$ cat src/rtl/ahb_lite_copy_master_if.sv
// AHB-Lite bus bundle between the copy master and its slave(s).
interface ahb_lite_copy_master_if;
  logic [31:0] HADDR;
  logic [1:0]  HTRANS;
  logic        HWRITE;
  logic [2:0]  HSIZE;
  logic [2:0]  HBURST;
  logic [3:0]  HPROT;
  logic        HMASTLOCK;
  logic [31:0] HWDATA;
  logic [31:0] HRDATA;
  logic        HREADY;
  logic        HRESP;

  modport master (
    output HADDR, HTRANS, HWRITE, HSIZE, HBURST, HPROT, HMASTLOCK, HWDATA,
    input  HRDATA, HREADY, HRESP
  );

  modport slave (
    input  HADDR, HTRANS, HWRITE, HSIZE, HBURST, HPROT, HMASTLOCK, HWDATA,
    output HRDATA, HREADY, HRESP
  );
endinterface

$ cat src/rtl/ahb_lite_copy_master.sv
// Single-channel AHB-Lite word copy engine: one non-pipelined read then one
// write per word, stops on completion or on the first error response.
module ahb_lite_copy_master #(
  parameter int CNT_W          = 16,
  parameter bit ADDR_ALIGN_CHK = 1'b1
) (
  input  logic             HCLK,
  input  logic             HRESETn,
  input  logic             start,
  input  logic [31:0]      src_addr,
  input  logic [31:0]      dst_addr,
  input  logic [CNT_W-1:0] word_count,
  output logic             busy,
  output logic             done,
  output logic             error,
  ahb_lite_copy_master_if.master bus
);

  typedef enum logic [2:0] {
    S_IDLE, S_RD_ADDR, S_RD_DATA, S_WR_ADDR, S_WR_DATA, S_FIN
  } state_t;

  localparam logic [1:0] TR_IDLE   = 2'b00;
  localparam logic [1:0] TR_NONSEQ = 2'b10;

  state_t           state, state_nxt;
  logic [31:0]      src_ptr, dst_ptr, data_buf;
  logic [CNT_W-1:0] remaining;
  logic             err_q;

  function automatic logic [31:0] align(input logic [31:0] a);
    return ADDR_ALIGN_CHK ? {a[31:2], 2'b00} : a;
  endfunction

  always_ff @(posedge HCLK) begin
    if (!HRESETn) state <= S_IDLE;
    else          state <= state_nxt;
  end

  // An error response is acted on in its first cycle (HREADY still low);
  // the cancel is legal because HTRANS is already IDLE in data phases.
  always_comb begin
    state_nxt = state;
    case (state)
      S_IDLE:    if (start) state_nxt = (word_count != '0) ? S_RD_ADDR : S_FIN;
      S_RD_ADDR: if (bus.HREADY) state_nxt = S_RD_DATA;
      S_RD_DATA: if (bus.HRESP) state_nxt = S_FIN;
                 else if (bus.HREADY) state_nxt = S_WR_ADDR;
      S_WR_ADDR: if (bus.HREADY) state_nxt = S_WR_DATA;
      S_WR_DATA: if (bus.HRESP) state_nxt = S_FIN;
                 else if (bus.HREADY)
                   state_nxt = (remaining == CNT_W'(1)) ? S_FIN : S_RD_ADDR;
      S_FIN:     state_nxt = S_IDLE;
      default:   state_nxt = S_IDLE;
    endcase
  end

  always_ff @(posedge HCLK) begin
    if (!HRESETn) begin
      src_ptr   <= '0;
      dst_ptr   <= '0;
      remaining <= '0;
      data_buf  <= '0;
      err_q     <= 1'b0;
    end else begin
      case (state)
        S_IDLE: if (start) begin
          err_q <= 1'b0;
          if (word_count != '0) begin
            src_ptr   <= align(src_addr);
            dst_ptr   <= align(dst_addr);
            remaining <= word_count;
          end
        end
        S_RD_DATA: begin
          if (bus.HRESP)       err_q    <= 1'b1;
          else if (bus.HREADY) data_buf <= bus.HRDATA;
        end
        S_WR_DATA: begin
          if (bus.HRESP) err_q <= 1'b1;
          else if (bus.HREADY) begin
            src_ptr   <= src_ptr + 32'd4;
            dst_ptr   <= dst_ptr + 32'd4;
            remaining <= remaining - CNT_W'(1);
          end
        end
        default: ;
      endcase
    end
  end

  always_comb begin
    bus.HTRANS = TR_IDLE;
    bus.HWRITE = 1'b0;
    bus.HADDR  = src_ptr;
    busy       = 1'b0;
    done       = 1'b0;
    case (state)
      S_RD_ADDR: begin
        bus.HTRANS = TR_NONSEQ;
        busy       = 1'b1;
      end
      S_RD_DATA: busy = 1'b1;
      S_WR_ADDR: begin
        bus.HTRANS = TR_NONSEQ;
        bus.HWRITE = 1'b1;
        bus.HADDR  = dst_ptr;
        busy       = 1'b1;
      end
      S_WR_DATA: begin
        bus.HADDR = dst_ptr;
        busy      = 1'b1;
      end
      S_FIN:   done = 1'b1;
      default: ;
    endcase
  end

  // data_buf only changes in RD_DATA, so HWDATA is stable across write waits.
  assign bus.HWDATA    = data_buf;
  assign bus.HSIZE     = 3'b010;
  assign bus.HBURST    = 3'b000;
  assign bus.HPROT     = 4'b0011;
  assign bus.HMASTLOCK = 1'b0;
  assign error         = err_q;

endmodule
$ cat src/flat_wrapper.sv
// flat-port wrapper written by rule: the top's interface ports become plain ports
module ahb_lite_copy_master_flat 
#(
  parameter int CNT_W          = 16,
  parameter bit ADDR_ALIGN_CHK = 1'b1
)
  (HCLK, HRESETn, start, src_addr, dst_addr, word_count, busy, done, error, bus_HADDR, bus_HTRANS, bus_HWRITE, bus_HSIZE, bus_HBURST, bus_HPROT, bus_HMASTLOCK, bus_HWDATA, bus_HRDATA, bus_HREADY, bus_HRESP);
  ahb_lite_copy_master_if bus_i ();
  input  logic HCLK;
  input  logic HRESETn;
  input  logic start;
  input  logic [31:0] src_addr;
  input  logic [31:0] dst_addr;
  input  logic [CNT_W-1:0] word_count;
  output logic busy;
  output logic done;
  output logic error;
  output wire logic [$bits(bus_i.HADDR)-1:0] bus_HADDR;
  output wire logic [$bits(bus_i.HTRANS)-1:0] bus_HTRANS;
  output wire logic [$bits(bus_i.HWRITE)-1:0] bus_HWRITE;
  output wire logic [$bits(bus_i.HSIZE)-1:0] bus_HSIZE;
  output wire logic [$bits(bus_i.HBURST)-1:0] bus_HBURST;
  output wire logic [$bits(bus_i.HPROT)-1:0] bus_HPROT;
  output wire logic [$bits(bus_i.HMASTLOCK)-1:0] bus_HMASTLOCK;
  output wire logic [$bits(bus_i.HWDATA)-1:0] bus_HWDATA;
  input wire logic [$bits(bus_i.HRDATA)-1:0] bus_HRDATA;
  input wire logic [$bits(bus_i.HREADY)-1:0] bus_HREADY;
  input wire logic [$bits(bus_i.HRESP)-1:0] bus_HRESP;
  assign bus_HADDR = bus_i.HADDR;
  assign bus_HTRANS = bus_i.HTRANS;
  assign bus_HWRITE = bus_i.HWRITE;
  assign bus_HSIZE = bus_i.HSIZE;
  assign bus_HBURST = bus_i.HBURST;
  assign bus_HPROT = bus_i.HPROT;
  assign bus_HMASTLOCK = bus_i.HMASTLOCK;
  assign bus_HWDATA = bus_i.HWDATA;
  assign bus_i.HRDATA = bus_HRDATA;
  assign bus_i.HREADY = bus_HREADY;
  assign bus_i.HRESP = bus_HRESP;
  ahb_lite_copy_master #(.CNT_W(CNT_W), .ADDR_ALIGN_CHK(ADDR_ALIGN_CHK)) u_core (.HCLK(HCLK), .HRESETn(HRESETn), .start(start), .src_addr(src_addr), .dst_addr(dst_addr), .word_count(word_count), .busy(busy), .done(done), .error(error), .bus(bus_i));
endmodule
$ cat config.mk
export PLATFORM = ihp-sg13g2
export DESIGN_NAME = ahb_lite_copy_master_flat
export DESIGN_NICKNAME = d
export VERILOG_FILES = /design/src/rtl/ahb_lite_copy_master_if.sv /design/src/rtl/ahb_lite_copy_master.sv /design/src/flat_wrapper.sv
export SDC_FILE = /design/constraint.sdc
export NUM_CORES = 1
export LEC_CHECK = 0
export BUFFER_PORTS_ARGS = -buffer_cell sg13g2_buf_2
export CORE_MARGIN = 20
export CORE_UTILIZATION = 56
export CTS_CLUSTER_DIAMETER = 120
export DETAILED_ROUTE_END_ITERATION = 8
export PLACE_DENSITY = 0.87
export SLEW_MARGIN = 30
export SYNTH_ARGS = -nofsm -noshare
export SYNTH_HDL_FRONTEND = slang
export SYNTH_SLANG_ARGS = --single-unit
$ cat constraint.sdc
create_clock -name HCLK -period 2 [get_ports HCLK]
set_clock_uncertainty 0.05 [all_clocks]
set_input_delay 0.6 -clock HCLK [delete_from_list [all_inputs] [get_ports HCLK]]
set_output_delay 0.6 -clock HCLK [all_outputs]
set_load 0.01 [all_outputs]
==> run metrics, run 1 <==
number of global-route vias before repair=8054; Sw Ratio=0.272; Filler cells=1234; RR Startpoint=u_core.state[0]$_SDFFE_PN0P_; Critical R2R Capture=u_core.dst_ptr[30]$_SDFFE_PN0P_; Setup WS pre-CTS=0.0476 ns; Logic pwr share=0.274; Worst Setup EP=bus_HADDR[19]; hold buffers post-CTS=0; Final Hold Slack=0.253 ns; endpoints failing hold=0; Antenna Nets Post-Route=0; Register-to-Register Path Depth=10; Critical Path AT=1.28 ns; WL final=34700 um; DRT Pass-1 Iters=5; routed vias/inst=6.24; Worst Hold Path Cells=2; largest net degree at the start of global routing=17; DIE WIDTH=199 um; Total GRT Usage=0.116; pwr dens=444 nW/um2; post-synthesis cell area=14200 um2; first-pass GRT wire length=53500 um; Final Wtd Congestion=0.548; Starting DRT DRC Count=520; Final setup viols=0; Buffers on Ports=179; Rel. slew slack=0.817; chip height=199 um; nets@finish=1455; HP Class=flip-flop to flip-flop; crit start category=flip-flop; Final Core Density=0.708; Req. time, crit path=1.35 ns; share of layout cells above drive strength 1=0.180; row cnt=41; cells after synthesis=1008; switching pwr=2.10 mW; Area Growth Syn to Fin=22.8%; H-tree depth reported by CTS=4; crit path launch=u_core.state[1]$_SDFFE_PN0P_; Layout Cells excl Fill=1336; fin crit share=0.965; routed len/inst=26.0 um; tap cells=0; Core Area=24500 um2; Max clock buf depth=2; #FFs+latches synth=112; Least-Margin Pin Slew=0.459 ns; initial core utilization=0.576; Clock power frac=0.238; worst reg2reg setup slack=0.22 ns; die area=39600 um2; Num CTS Buffers=17; Ports=198; VDD IR max=8710 uV; CTS clock-pin slew for the worst setup and hold paths=0.03 ns; Syn. warnings=1; Seq pwr share=0.488; setup TNS=0 ns; RSZ-0062 raised after global routing=true; fmax=0.518 GHz; Clock Sinks=112; Netlist cell types=35; CTS Root Cell=buf_8; clock latency on the worst-skew pair=0.30 ns; Post-route DRC=0; placed cell count=1315; DR vias=8332; sequential element share of the synthesized area=0.388; HPWL after DPL=27500 um; Worst setup EP type=output pin; crit path kind=flip-flop to output pin; Leakage=538 nW; global route overflow=0; Cell Int Power=5.61 mW; Max Slew Vio Count=0; max-fanout violation count=1; Max-Cap Viols=0; CTS tree=built; post-layout min period=1.93 ns; syn avg cell area=14.0 um2; Ant. Diodes=0; critical path peak fanout=8; ys flop type=dfrbpq_1; failing checks=fanout limit; Final WS setup=0.0694 ns; initial antenna violation count=0; status=finished with violations
## cells by family (layout without fill, tap and decap cells)
kind of cell	after synthesis	in the layout	share of synthesized area
other	2	126	0.00103
XOR/XNOR	2	2	0.00205
AND/OR/NAND/NOR	409	409	0.263
multiplexers	36	36	0.0462
AO/OA/AOI/OAI	291	291	0.203
buffers and inverters	156	360	0.0975
flip-flops	112	112	0.388
## worst min path at each step
stage | startpoint | to | slack (ns)
after global placement | u_core.bus.HWDATA[21]$_SDFFE_PN0P_ | u_core.bus.HWDATA[21]$_SDFFE_PN0P_ | 0.24
final | u_core.bus.HWDATA[10]$_SDFFE_PN0P_ | u_core.bus.HWDATA[10]$_SDFFE_PN0P_ | 0.25
after floorplan | u_core.src_ptr[8]$_SDFFE_PN0P_ | u_core.src_ptr[8]$_SDFFE_PN0P_ | 0.23
after global routing | u_core.bus.HWDATA[4]$_SDFFE_PN0P_ | u_core.bus.HWDATA[4]$_SDFFE_PN0P_ | 0.27
after detailed placement | u_core.bus.HWDATA[28]$_SDFFE_PN0P_ | u_core.bus.HWDATA[28]$_SDFFE_PN0P_ | 0.25
after CTS | u_core.bus.HWDATA[10]$_SDFFE_PN0P_ | u_core.bus.HWDATA[10]$_SDFFE_PN0P_ | 0.26
## state kept, by name, summed over array words and instances, names as in the netlist
signal	cells
u_core.error	1
u_core.state	3
u_core.dst_ptr	30
u_core.bus.HWDATA	32
u_core.src_ptr	30
u_core.remaining	16
## metrics by stage
stage               power (mW)  area (um2)
finish                    7.71       17400
global route              8.02       17400
CTS                       7.68       17400
detailed placement        5.81       16600
global placement          5.74       16500
floorplan                 5.17       15100
## power by group through the flow
stage | logic [mW] | registers, mW | clock network (mW)
CTS | 2.07 | 3.75 | 1.86
global route | 2.30 | 3.79 | 1.93
floorplan | 1.52 | 3.65 | 0
detailed placement | 2.03 | 3.78 | 0
finish | 2.11 | 3.76 | 1.84
global placement | 1.98 | 3.76 | 0
## metal layers
| metal | vias up | routed length (um) | part of all wire | global-route usage |
|---|---|---|---|---|
| Metal5 | - | 66 | 0.0019 | 0 |
| Metal4 | 9 | 1890 | 0.054 | 0.00419 |
| Metal2 | 3830 | 17900 | 0.52 | 0.295 |
| Metal1 | 4130 | - | - | - |
| Metal3 | 363 | 14900 | 0.43 | 0.178 |
## critical path, cell delays in order (launching register included)
cell      delay [ns]
dfrbpq_2        0.19
nor2b_2         0.09
and2_2          0.10
nor2_2          0.09
buf_8           0.11
buf_4           0.12
mux2_1          0.17
buf_2           0.09
## repair_timing
| item | CTS | global route |
|---|---|---|
| endpoints found under the setup margin | 30 | 19 |
| gates cloned | 0 | 0 |
| pin swaps | 1 | 1 |
| resized for setup | 10 | 2 |
| setup buffers | 2 | 2 |
## final cells by class
cell class	count	area, um2	area share
clock buffers	17	749	0.0431
inverters	31	169	0.00971
multi-input cells	738	7280	0.419
flip-flops and latches	112	5490	0.316
tie cells	126	914	0.0526
repair buffers	312	2780	0.160
## synth_stat cells (23+ instances only)
library cell | n | share of area
nand4_1 | 26 | 0.020
buf_1 | 70 | 0.036
inv_1 | 31 | 0.012
nor4_1 | 23 | 0.018
nand3_1 | 27 | 0.017
a21oi_1 | 108 | 0.069
dfrbpq_1 | 112 | 0.39
nand2_1 | 91 | 0.047
mux2_1 | 36 | 0.046
nor3_1 | 35 | 0.022
o21ai_1 | 119 | 0.076
a21o_1 | 28 | 0.025
buf_2 | 36 | 0.023
nor2_1 | 66 | 0.034
and2_1 | 49 | 0.031
nand2b_1 | 44 | 0.028
## placed cells by master (no fill, tap or decap), types with 2 or more instances in the layout
| master | n |
|---|---|
| a221oi_1 | 17 |
| tielo | 11 |
| dfrbpq_2 | 2 |
| or2_1 | 9 |
| buf_4 | 8 |
| and3_1 | 10 |
| nor2_1 | 65 |
| buf_1 | 102 |
| buf_8 | 7 |
| and2_1 | 48 |
| nor2_2 | 2 |
| nor3_1 | 35 |
| nand3b_1 | 4 |
| o21ai_1 | 119 |
| or4_1 | 6 |
| nand2_1 | 91 |
| and4_1 | 5 |
| buf_2 | 196 |
| a21o_1 | 28 |
| buf_16 | 16 |
| mux2_1 | 36 |
| or3_1 | 2 |
| tiehi | 115 |
| nand4_1 | 26 |
| nand3_1 | 27 |
| a22oi_1 | 19 |
| inv_1 | 31 |
| a21oi_1 | 108 |
| nor2b_1 | 2 |
| dfrbpq_1 | 110 |
| nor4_1 | 23 |
| nor4_2 | 6 |
| nand2b_1 | 44 |
Note: power is estimated with default switching activity, not from simulation.
==> inputs of run 2 (changes only) <==
--- a/config.mk
+++ b/config.mk
@@ -5,12 +5,14 @@
 export SDC_FILE = /design/constraint.sdc
 export NUM_CORES = 1
 export LEC_CHECK = 0
+export ABC_CLOCK_PERIOD_IN_PS = 2000
 export BUFFER_PORTS_ARGS = -buffer_cell sg13g2_buf_2
 export CORE_MARGIN = 20
-export CORE_UTILIZATION = 56
+export CORE_UTILIZATION = 50
 export CTS_CLUSTER_DIAMETER = 120
 export DETAILED_ROUTE_END_ITERATION = 8
-export PLACE_DENSITY = 0.87
+export PLACE_DENSITY = 0.79
+export RECOVER_POWER = 50
 export SLEW_MARGIN = 30
 export SYNTH_ARGS = -nofsm -noshare
 export SYNTH_HDL_FRONTEND = slang
==> run metrics, run 2 (synthesis results as in run 1) <==
Final Core Density=0.635 (-0.0730); row cnt=43 (+4.9%); die area=43400 um2 (+9.5%); crit start category=flip-flop; Antenna Nets Post-Route=0 (unchanged); Buffers on Ports=179 (unchanged); area of the multi-input gates=7280 um2 (unchanged); commonest non-fill, non-tap cells in the layout=buf_2, buf_1, o21ai_1, tiehi, dfrbpq_1; setup TNS=0 ns (unchanged); Req. time, crit path=1.35 ns (about the same); DR vias=8097 (-2.8%); Seq pwr share=0.489 (about the same); global route overflow=0 (unchanged); max-fanout violation count=1 (unchanged); Worst setup EP type=output pin; Logic pwr share=0.272 (-0.002); DR WL Metal4=1430 um (-24%); RSZ-0062 raised after global routing=true; failing checks=fanout limit; hold buffers post-CTS=0 (unchanged); HP Class=flip-flop to flip-flop; Worst path slowest cell=dfrbpq_2; chip height=208 um (+4.7%); DRT Pass-1 Iters=5 (unchanged); clock latency on the worst-skew pair=0.31 ns (about the same); Clock Sinks=112 (unchanged); Max clock buf depth=2 (unchanged); tap cells=0 (unchanged); post-layout min period=1.93 ns (-0.00322 ns); Post-route DRC=0 (unchanged); number of global-route vias before repair=8009 (-0.56%); routed vias/inst=6.03 (-3.3%); Starting DRT DRC Count=494 (-5.0%); endpoints failing hold=0 (unchanged); Critical Path AT=1.28 ns (about the same); Final setup viols=0 (unchanged); Filler cells=1492 (+21%); largest net degree at the start of global routing=17 (unchanged); Reg area=5490 um2 (unchanged); nets@finish=1461 (+0.41%); first-pass GRT wire length=53700 um (+0.30%); Core Area=27300 um2 (+11%); CTS Root Cell=buf_8; Cell Int Power=5.61 mW (about the same); Max Slew Vio Count=0 (unchanged); Least-Margin Pin Slew=0.434 ns (-0.0251 ns); status=finished with violations; Max-Cap Viols=0 (unchanged); VDD IR max=6570 uV (-25%); max FFs per register=32 (unchanged); WL final=35300 um (+1.5%); Total GRT Usage=0.107 (-0.00905); crit path kind=flip-flop to output pin; Clock power frac=0.239 (about the same); Worst path max stage delay=0.20 ns (about the same); switching pwr=2.08 mW (-0.94%); H-tree depth reported by CTS=4 (unchanged); share of layout cells above drive strength 1=0.152 (-0.0284); initial antenna violation count=0 (unchanged); Num CTS Buffers=17 (unchanged); critical path peak fanout=8 (unchanged); Leakage=704 nW (+31%); DIE WIDTH=208 um (+4.7%); HPWL after DPL=28500 um (+3.5%); Final WS setup=0.0726 ns (+0.00322 ns); Metal3 wire len=15300 um (+2.5%); pwr dens=443 nW/um2 (about the same); Layout Cells excl Fill=1342 (+0.45%); cells along the critical path=nor2b_2 > and2_2 > nor2_2 > buf_8 > buf_4 > mux2_1 > buf_2; CTS clock-pin slew for the worst setup and hold paths=0.03 ns (about the same); Final Wtd Congestion=0.539 (-1.6%); fin crit share=0.964 (-0.00161); placed cell count=1321 (+0.46%); most common cell after layout, fill and taps aside=buf_2; fmax=0.519 GHz (+0.17%); Area Growth Syn to Fin=22.5%; Ports=198 (unchanged); routed len/inst=26.3 um (+1.0%); Sw Ratio=0.271 (-0.00179); wire length on Metal2=18500 um (+3.3%); CTS tree=built; Ant. Diodes=0 (unchanged); Setup WS pre-CTS=-0.0525 ns (-0.100 ns); Rel. slew slack=0.827 (+0.0100); initial core utilization=0.518 (-0.0582)
## run 2: area by class of cell
class | count | share of cell area
multi-input combinational | 738 | 0.420
timing repair buffer | 318 | 0.158
sequential | 112 | 0.317
clock buffer | 17 | 0.0432
tie | 126 | 0.0527
inverter | 31 | 0.00973
## run 2: power groups by stage
| stage | Sequential [mW] | Combinational, mW | Clock (mW) |
|---|---|---|---|
| CTS | 3.75 | 2.06 | 1.86 |
| global route | 3.79 | 2.30 | 1.94 |
| floorplan | 3.65 | 1.52 | 0 |
| finish | 3.76 | 2.09 | 1.84 |
| detailed placement | 3.78 | 2.02 | 0 |
| global placement | 3.77 | 1.98 | 0 |
## run 2: worst max-delay path, delay by kind of cell, from the launching register on
family,cells,cell delay [ns]
flip-flops,1,0.20
AND/OR/NAND/NOR,3,0.26
buffers and inverters,3,0.32
multiplexers,1,0.18
## run 2: per-stage QoR
step	hold slack [ns]	area, um2	power (mW)
detailed placement	0.245	16600	5.81
global route	0.264	17300	8.03
finish	0.250	17300	7.69
floorplan	0.230	15100	5.17
global placement	0.240	16600	5.76
CTS	0.255	17400	7.68
## run 2: timing repair
item | CTS | global route
setup buffers | 1 | 3
resized for setup | 9 | 4
pin swaps | 1 | 2
endpoints found under the setup margin | 29 | 30
## run 2: worst paths after layout
kind	start	endpoint	slack (ns)	depth (start not counted)
worst min register to register	u_core.bus.HWDATA[0]$_SDFFE_PN0P_	u_core.bus.HWDATA[0]$_SDFFE_PN0P_	0.25	2
worst max-delay path	u_core.state[1]$_SDFFE_PN0P_	bus_HADDR[16]	0.07	7
worst min-delay path	u_core.bus.HWDATA[0]$_SDFFE_PN0P_	u_core.bus.HWDATA[0]$_SDFFE_PN0P_	0.25	2
worst max register to register	u_core.state[0]$_SDFFE_PN0P_	u_core.dst_ptr[21]$_SDFFE_PN0P_	0.25	9
## run 2: metal layers
layer / vias to the layer above / GRT usage / part of all wire
Metal2: 3688 / 0.267 / 0.52
Metal1: 4135 / - / -
Metal4: 6 / 0.00248 / 0.041
Metal5: - / 0 / 0.0022
Metal3: 268 / 0.169 / 0.43
==> inputs of run 3 (changes only) <==
--- a/config.mk
+++ b/config.mk
@@ -7,11 +7,13 @@
 export LEC_CHECK = 0
 export ABC_CLOCK_PERIOD_IN_PS = 2000
 export BUFFER_PORTS_ARGS = -buffer_cell sg13g2_buf_2
+export CELL_PAD_IN_SITES_DETAIL_PLACEMENT = 1
+export CELL_PAD_IN_SITES_GLOBAL_PLACEMENT = 1
 export CORE_MARGIN = 20
-export CORE_UTILIZATION = 50
+export CORE_UTILIZATION = 43
 export CTS_CLUSTER_DIAMETER = 120
 export DETAILED_ROUTE_END_ITERATION = 8
-export PLACE_DENSITY = 0.79
+export PLACE_DENSITY = 0.87
 export RECOVER_POWER = 50
 export SLEW_MARGIN = 30
 export SYNTH_ARGS = -nofsm -noshare
==> run metrics, run 3 (synthesis results as in run 1) <==
Max Slew Vio Count=0 (unchanged); Least-Margin Pin Slew=0.426 ns (-0.00764 ns); Area Growth Syn to Fin=23.0%; HPWL after DPL=31800 um (+12%); max-fanout violation count=1 (unchanged); Ant. Diodes=0 (unchanged); Max-Cap Viols=0 (unchanged); Overall Power=7.78 mW (+1.2%); Rel. slew slack=0.830 (+0.00305); fmax=0.513 GHz (-1.0%); VDD IR max=11100 uV (+69%); wire length on Metal2=21400 um (+16%); CTS clock-pin slew for the worst setup and hold paths=0.03 ns (about the same); Buffers on Ports=179 (unchanged); Final Wtd Congestion=0.553 (+2.5%); Post-route DRC=0 (unchanged); Max clock buf depth=2 (unchanged); HP Class=flip-flop to flip-flop; Setup WS pre-CTS=0.0222 ns (+0.0747 ns); Seq pwr share=0.484 (-0.005); switching pwr=2.16 mW (+3.7%); hold worst-path end=u_core.bus.HWDATA[7]$_SDFFE_PN0P_; H-tree depth reported by CTS=4 (unchanged); Worst setup EP type=output pin; chip height=221 um (+6.3%); Core Area=32100 um2 (+18%); post-layout min period=1.95 ns (+0.0201 ns); Register-to-Register Path Depth=10 (+1); Critical Path AT=1.30 ns (+0.02 ns); CTS Root Cell=buf_8; Starting DRT DRC Count=448 (-9.3%); WL final=39500 um (+12%); DR WL Metal4=1560 um (+8.8%); Cell Int Power=5.62 mW (+0.31%); tap cells=0 (unchanged); initial antenna violation count=0 (unchanged); Logic pwr share=0.277 (+0.005); Clock Sinks=112 (unchanged); number of global-route vias before repair=8364 (+4.4%); Hold Path Origin=u_core.bus.HWDATA[7]$_SDFFE_PN0P_; routed vias/inst=6.12 (+1.4%); largest net degree at the start of global routing=17 (unchanged); Leakage=856 nW (+22%); Critical R2R Capture=u_core.dst_ptr[15]$_SDFFE_PN0P_; global route overflow=0 (unchanged); critical path peak fanout=8 (unchanged); row cnt=47 (+9.3%); Sw Ratio=0.277 (+0.00668); Req. time, crit path=1.35 ns (about the same); hold buffers post-CTS=0 (unchanged); Layout Cells excl Fill=1343 (+0.075%); setup TNS=0 ns (unchanged); Clock power frac=0.239 (about the same); routed len/inst=29.4 um (+12%); nets@finish=1462 (+0.068%); crit start category=flip-flop; max FFs per register=32 (unchanged); initial core utilization=0.440 (-0.0781); Final Hold Slack=0.253 ns (+0.00326 ns); Antenna Nets Post-Route=0 (unchanged); Num CTS Buffers=17 (unchanged); clock latency on the worst-skew pair=0.30 ns (about the same); placed cell count=1323 (+0.15%); Total GRT Usage=0.107 (about the same); Final setup viols=0 (unchanged); worst reg2reg setup slack=0.17 ns (-0.08 ns); CTS tree=built; Metal3 wire len=16600 um (+8.5%); Worst Hold Path Cells=2 (unchanged); crit path kind=flip-flop to output pin; first-pass GRT wire length=60100 um (+12%); pwr dens=447 nW/um2 (+0.89%); DR vias=8219 (+1.5%); die area=49000 um2 (+13%); Final WS setup=0.0525 ns (-0.0201 ns); Ports=198 (unchanged); fin crit share=0.974 (+0.0100); share of layout cells above drive strength 1=0.150 (-0.00160); status=finished with violations; RSZ-0062 raised after global routing=true; endpoints failing hold=0 (unchanged); failing checks=fanout limit; RR Startpoint=u_core.state[0]$_SDFFE_PN0P_; DRT Pass-1 Iters=6 (+1); most common cell after layout, fill and taps aside=buf_2; DIE WIDTH=221 um (+6.3%); commonest non-fill, non-tap cells in the layout=buf_2, buf_1, o21ai_1, tiehi, dfrbpq_1
[run 3: cell count changes in the layout (fill, tap and decap cells not counted), sizes merged]
cell	change
buf	+1
[run 3: worst max-delay path by stage]
stage	start	to	depth (start not counted)
floorplan	u_core.state[1]$_SDFFE_PN0P_	bus_HADDR[13]	7
global placement	word_count[13]	u_core.src_ptr[10]$_SDFFE_PN0P_	8
detailed placement	word_count[13]	u_core.remaining[2]$_SDFFE_PN0P_	8
CTS	u_core.state[1]$_SDFFE_PN0P_	bus_HADDR[29]	7
global route	u_core.state[1]$_SDFFE_PN0P_	bus_HADDR[16]	7
finish	u_core.state[1]$_SDFFE_PN0P_	bus_HADDR[3]	7
[run 3: critical path, stage by stage (launching register included)]
cell and delay (ns):
dfrbpq_2 0.19, nor2b_2 0.09, and2_2 0.10, nor2_2 0.12
buf_8 0.13, buf_4 0.12, mux2_1 0.16, buf_2 0.09
[run 3: power by group through the flow]
stage                     Combinational [mW]  Sequential (mW)  Clock (mW)
after floorplan                         1.52             3.65           0
after global placement                  2.03             3.77           0
after detailed placement                2.09             3.79           0
after CTS                               2.12             3.76        1.89
after global routing                    2.38             3.81        1.96
final                                   2.16             3.77        1.86
[run 3: layer usage]
layer | share of wire | global-route usage
Metal5 | 0 | 0
Metal4 | 0.039 | 0.00145
Metal3 | 0.42 | 0.160
Metal2 | 0.54 | 0.280
[run 3: timing repair]
action / in CTS / in global routing
cloned: 0 / 0
gates resized for setup: 9 / 12
setup buffers: 0 / 3
endpoints found under the setup margin: 29 / 26
pin swaps: 1 / 2
[run 3: cell type report]
type | instances | area (um2)
Sequential cell | 112 | 5490
Multi-Input combinational cell | 738 | 7280
Clock buffer | 17 | 749
Tie cell | 126 | 914
Timing Repair Buffer | 319 | 2790
Inverter | 31 | 169
Fill cell | 2385 | 14800
[run 3: through the flow]
stage                util  area (um2)
floorplan               -       15100
detailed placement  0.518       16700
finish              0.541       17400
global placement    0.518       16600
CTS                 0.542       17400
global route        0.541       17400
